`config.mk`:
```
export PLATFORM = ihp-sg13g2
export DESIGN_NAME = sync_ram_dp
export DESIGN_NICKNAME = d
export VERILOG_FILES = /design/src/rtl/sync_ram_pkg.sv /design/src/rtl/sync_ram_init_fsm.sv /design/src/rtl/sync_ram_dp.sv
export SDC_FILE = /design/constraint.sdc
export NUM_CORES = 2
export LEC_CHECK = 0
export ABC_AREA = 1
export BUFFER_PORTS_ARGS = -buffer_cell sg13g2_buf_2
export CELL_PAD_IN_SITES_DETAIL_PLACEMENT = 0
export CELL_PAD_IN_SITES_GLOBAL_PLACEMENT = 1
export CORE_ASPECT_RATIO = 0.75
export CORE_UTILIZATION = 46
export DETAILED_ROUTE_END_ITERATION = 10
export HOLD_SLACK_MARGIN = 0.03
export PLACE_DENSITY_LB_ADDON = 0.15
export SLEW_MARGIN = 20
export SYNTH_ARGS = -nofsm -noshare
export SYNTH_HDL_FRONTEND = slang
export SYNTH_SLANG_ARGS = --single-unit
```
`constraint.sdc`:
```
create_clock -name clk -period 1.5 [get_ports clk]
set_input_delay 0.075 -clock clk [delete_from_list [all_inputs] [get_ports clk]]
set_output_delay 0.075 -clock clk [all_outputs]
set_load 0.01 [all_outputs]
```
`src/rtl/sync_ram_pkg.sv`:
```
// rtl/sync_ram_pkg.sv - shared state type and default geometry for the dual-port sync RAM
package sync_ram_pkg;

    localparam int DEF_DATA_W = 8;
    localparam int DEF_ADDR_W = 8;

    typedef enum logic {
        INIT  = 1'b0,
        READY = 1'b1
    } ram_state_t;

endpackage

```
`src/rtl/sync_ram_init_fsm.sv`:
```
// rtl/sync_ram_init_fsm.sv - clear sequencer that zero-fills every RAM address after reset
module sync_ram_init_fsm
    import sync_ram_pkg::*;
#(
    parameter int ADDR_W = DEF_ADDR_W
) (
    input  logic              clk,
    input  logic              rst_n,
    output logic              init_busy,
    output logic [ADDR_W-1:0] clr_addr,
    output logic              clr_we
);

    localparam logic [ADDR_W-1:0] LAST_ADDR = '1;
    localparam logic [ADDR_W-1:0] ADDR_ONE  = {{(ADDR_W-1){1'b0}}, 1'b1};

    ram_state_t        state;
    ram_state_t        state_next;
    logic [ADDR_W-1:0] cnt;
    logic [ADDR_W-1:0] cnt_next;

    // State and clear-address registers; reset always restarts the clear from address 0
    always_ff @(posedge clk or negedge rst_n) begin
        if (!rst_n) begin
            state <= INIT;
            cnt   <= '0;
        end else begin
            state <= state_next;
            cnt   <= cnt_next;
        end
    end

    // One address cleared per INIT cycle; leave INIT once the top address has been written
    always_comb begin
        state_next = state;
        cnt_next   = cnt;
        init_busy  = 1'b0;
        clr_we     = 1'b0;
        clr_addr   = cnt;
        case (state)
            INIT: begin
                init_busy = 1'b1;
                clr_we    = 1'b1;
                if (cnt == LAST_ADDR) begin
                    state_next = READY;
                    cnt_next   = '0;
                end else begin
                    cnt_next = cnt + ADDR_ONE;
                end
            end
            READY: begin
                state_next = READY;
            end
            default: begin
                state_next = INIT;
            end
        endcase
    end

endmodule

```
`src/rtl/sync_ram_dp.sv`:
```
// rtl/sync_ram_dp.sv - dual-port synchronous RAM with byte enables and zero-fill; optional RAM_BYPASS_EN forwarding
module sync_ram_dp
    import sync_ram_pkg::*;
#(
    parameter int DATA_W = DEF_DATA_W,
    parameter int ADDR_W = DEF_ADDR_W
) (
    input  logic                clk,
    input  logic                rst_n,
    input  logic                wr_en,
    input  logic [ADDR_W-1:0]   wr_addr,
    input  logic [DATA_W-1:0]   wr_data,
    input  logic [DATA_W/8-1:0] wr_be,
    input  logic                rd_en,
    input  logic [ADDR_W-1:0]   rd_addr,
    output logic [DATA_W-1:0]   rd_data,
    output logic                rd_valid,
    output logic                init_busy
);

    localparam int BE_W  = DATA_W / 8;
    localparam int DEPTH = 2 ** ADDR_W;

    logic [DATA_W-1:0] mem [DEPTH];

    logic [ADDR_W-1:0] clr_addr;
    logic              clr_we;
    logic              wr_accept;
    logic              rd_accept;
    logic [DATA_W-1:0] rd_word;

    sync_ram_init_fsm #(
        .ADDR_W (ADDR_W)
    ) u_init_fsm (
        .clk       (clk),
        .rst_n     (rst_n),
        .init_busy (init_busy),
        .clr_addr  (clr_addr),
        .clr_we    (clr_we)
    );

    // User traffic is only honoured once the clear engine has finished
    assign wr_accept = wr_en & ~init_busy;
    assign rd_accept = rd_en & ~init_busy;

    // Array write: zero-fill during INIT, byte-masked user writes in READY; array itself is never reset
    always_ff @(posedge clk) begin
        if (clr_we) begin
            mem[clr_addr] <= '0;
        end else if (wr_accept) begin
            for (int i = 0; i < BE_W; i++) begin
                if (wr_be[i]) begin
                    mem[wr_addr][8*i +: 8] <= wr_data[8*i +: 8];
                end
            end
        end
    end

`ifdef RAM_BYPASS_EN
    // Same-address collision returns the incoming bytes merged over the stored word
    always_comb begin
        rd_word = mem[rd_addr];
        if (wr_accept && (wr_addr == rd_addr)) begin
            for (int i = 0; i < BE_W; i++) begin
                if (wr_be[i]) begin
                    rd_word[8*i +: 8] = wr_data[8*i +: 8];
                end
            end
        end
    end
`else
    // Plain array read: a same-cycle write to the same address is not yet visible (old data)
    always_comb begin
        rd_word = mem[rd_addr];
    end
`endif

    // Registered read port; rd_data holds its last value when no read is accepted
    always_ff @(posedge clk or negedge rst_n) begin
        if (!rst_n) begin
            rd_data  <= '0;
            rd_valid <= 1'b0;
        end else begin
            rd_valid <= rd_accept;
            if (rd_accept) begin
                rd_data <= rd_word;
            end
        end
    end

endmodule

```
==> flow_summary.json <==
{
  "setup_viol": 2056,
  "fill_cells": 23400,
  "use_metal3_pct": 22.5,
  "grt_pass1_wl_um": 711000,
  "powerDensity_nw_per_um2": 536,
  "worst_hold_slack_ps": 281,
  "cts_buffers": 332,
  "outcome": "complete, but fails checks",
  "r2r-end": "mem[22][2]$_DFFE_PP_",
  "crit_required_ps": 1830,
  "drcViolationCount": 0,
  "cts_sinks": 2066,
  "p_total_uw": 132000,
  "clk_latency_ps": 450,
  "cp-end-kind": "flop",
  "ioPinCount": 39,
  "synth_area_per_cell_um2": 16.4,
  "die_x_um": 797,
  "whs_path_depth": 2,
  "use_metal4_pct": 0.473,
  "worstSetupPathType": "input pin to flop",
  "synth_compound_area_share_pct": 13.2,
  "ant_nets": 0,
  "tapCellCount": 0,
  "grt.total_usage_pct": 12.5,
  "holdPathEnd": "mem[250][3]$_DFFE_PP_",
  "max_freq_mhz": 529,
  "drive_gt1_share_pct": 15.4,
  "fin_nets": 16300,
  "synthCells": 12200,
  "start_util_pct": 46.4,
  "top_usage_layer": "Metal2",
  "period_needed_ps": 1890,
  "syn_area_um2": 200000,
  "yosysWarningCount": 1,
  "wl_per_cell_um": 29.9,
  "crit_fanout": 8,
  "wl_um": 487000,
  "tns_ps": -452290,
  "rsz0062_at_grt": "true",
  "htreeDepth": 6,
  "synth_cell_types": 28,
  "core-area_um2": 432000,
  "die_h_um": 606,
  "slew_headroom_pct": 83.8,
  "muxShareOfSynthArea_pct": 0,
  "violations": "negative setup slack",
  "drv_fanout": 0,
  "viasPerCell": 5.67,
  "r2r_cells": 15,
  "rows": 150,
  "synth_xor_area_share_pct": 0.0435,
  "place_inst": 15800,
  "finalInstanceArea_um2": 247000,
  "drtPass1Iterations": 6,
  "slew_violations": 0,
  "yosys.area_share.simple_pct": 22.2,
  "worst_slack_ps": -390,
  "dp_hpwl_um": 377000,
  "first_iter_violations": 4926,
  "port_buffers": 38,
  "hold_violations": 0,
  "cp-start-kind": "input pin",
  "p_leak_uw": 13.2,
  "instances_no_fill": 16300,
  "antenna_found_initial": 2,
  "rrSetupSlack_ps": -360,
  "r2r_start": "u_init_fsm.state$_DFF_PN0_",
  "max_cap_violations": 0,
  "cts_root_buffer": "buf_16",
  "grt_max_degree": 9,
  "diodes": 0,
  "placed_cell_area_um2": 225000,
  "path_clk_slew_ps": 30,
  "synth_comb_area_leader": "simple AND/OR/NAND/NOR gates",
  "cp.arrival_ps": 2220,
  "min_from": "mem[250][3]$_DFFE_PP_",
  "final.setup_skew_ps": 15.1,
  "worstMarginPinSlew_ps": 406,
  "fin_crit_sh_pct": 126,
  "max-vdd-ir-drop_v": 0.0338,
  "seq_area_um2": 101000,
  "syn_to_final_growth_pct": 23.2,
  "vias": 92200,
  "hp-class": "flop to flop",
  "synth_seq_cells": 2066,
  "clock_path_buffers": 4,
  "grtUsagemetal2_pct": 27.3,
  "synth_flop_cell": "dfrbpq_1",
  "cts_tree": "built",
  "ys_seq_area_share_pct": 50.5,
  "gp_congestion": 0.476,
  "multi_input_area_um2": 71500,
  "dieArea_um2": 483000,
  "first_global_vias": 93800,
  "grt_overflow": 0
}
## cells in the mapped netlist, types with 2 or more instances
master	number	share of area, %
xnor2_1	6	0.043
nor2b_1	9	0.041
nand3b_1	123	0.78
inv_4	2	0.011
nand2_1	2794	10
o21ai_1	2440	11
buf_1	262	0.95
a21o_1	8	0.051
buf_8	417	4.9
buf_16	180	4.1
nand3_1	1231	5.6
nand2b_1	657	3.0
inv_2	7	0.025
nor3_1	68	0.31
nand2_2	224	1.2
inv_1	499	1.4
dfrbpq_1	2066	51
nor2_1	260	0.94
a21oi_1	463	2.1
nor2_2	36	0.20
buf_4	256	1.9
buf_2	180	0.82
## flip-flops by register name, summed over array words and instances, names as in the netlist
signal,flops
u_init_fsm.state,1
rd_data,8
rd_valid,1
u_init_fsm.clr_addr,8
mem,2048
## final cells by class
class	count	area share [%]
flip-flops and latches	2066	41.0
inverters	509	1.16
repair buffers	2969	16.3
tie cells	2048	6.03
clock buffers	354	6.51
multi-input cells	8323	29.0
## stage by stage
stage / worst slack, ps / utilization, %
after global routing: -522 / 57.1
after detailed placement: -1630 / 52.1
after floorplan: -11.2 / -
final: -390 / 57.1
after global placement: -1080 / 52.0
after CTS: -401 / 56.3
## routing by layer
layer,routed length (µm),share of wire [%],vias up
Metal3,235000,48,1976
Metal1,-,-,47700
Metal4,16400,3.4,23
Metal5,134,0.028,-
Metal2,235000,48,42500
## worst max-delay path, cell delays in order
cell	delay [ps]
buf_4	140
buf_4	210
buf_8	140
buf_2	150
buf_2	170
buf_1	140
a21oi_1	50
o21ai_1	50
nand3_1	150
nand3_1	120
nand3_1	100
nand3_1	50
buf_4	120
nand3_1	210
nand3_1	160
nand3_1	110
nand2_1	40
## layout by cell type (no fill, tap or decap), drive strengths merged
cell / instances
nand3: 1231
inv: 509
and2: 1
dlygate4sd3: 14
nor2: 296
a21oi: 463
buf: 3309
xnor2: 6
nand2b: 658
nor3: 68
tiehi: 2048
and3: 1
nor2b: 9
dfrbpq: 2066
o21ai: 2440
nand2: 3018
a21o: 9
nand3b: 123
## power breakdown
group	internal (µW)	switching, µW
clock network	34300	17800
logic	2020	3510
registers	74600	0
total	111000	21300
## logic make-up after synthesis
group                     after synthesis
xor gates and xnor gates                6
buffers and inverters                1804
and+or+nand+nor                      5405
other                                   1
DFF                                  2066
AOI/OAI and AO/OA                    2912
## worst max-delay path by stage
stage / start / endpoint / slack [ps] / cells after the start
6_report: rd_addr[0] / rd_data[4]$_DFFE_PN0P_ / -390 / 17
3_3_place_gp: rd_addr[2] / rd_data[2]$_DFFE_PN0P_ / -1080 / 19
4_1_cts: u_init_fsm.state$_DFF_PN0_ / mem[154][1]$_DFFE_PP_ / -400 / 13
5_1_grt: u_init_fsm.state$_DFF_PN0_ / mem[151][1]$_DFFE_PP_ / -520 / 15
3_5_place_dp: rd_addr[2] / rd_data[2]$_DFFE_PN0P_ / -1630 / 18
2_1_floorplan: u_init_fsm.state$_DFF_PN0_ / mem[216][7]$_DFFE_PP_ / -10 / 15
## repair_timing
action | 4_1_cts | 5_1_grt
hold buffers | 14 | 0
gates resized for setup | 244 | 302
gates cloned | 0 | 0
hold endpoints to repair | 122 | 0
setup buffers | 60 | 95
pin swaps | 153 | 115
endpoints found under the setup margin | 2056 | 2056
(Power assumes the default switching activity.)
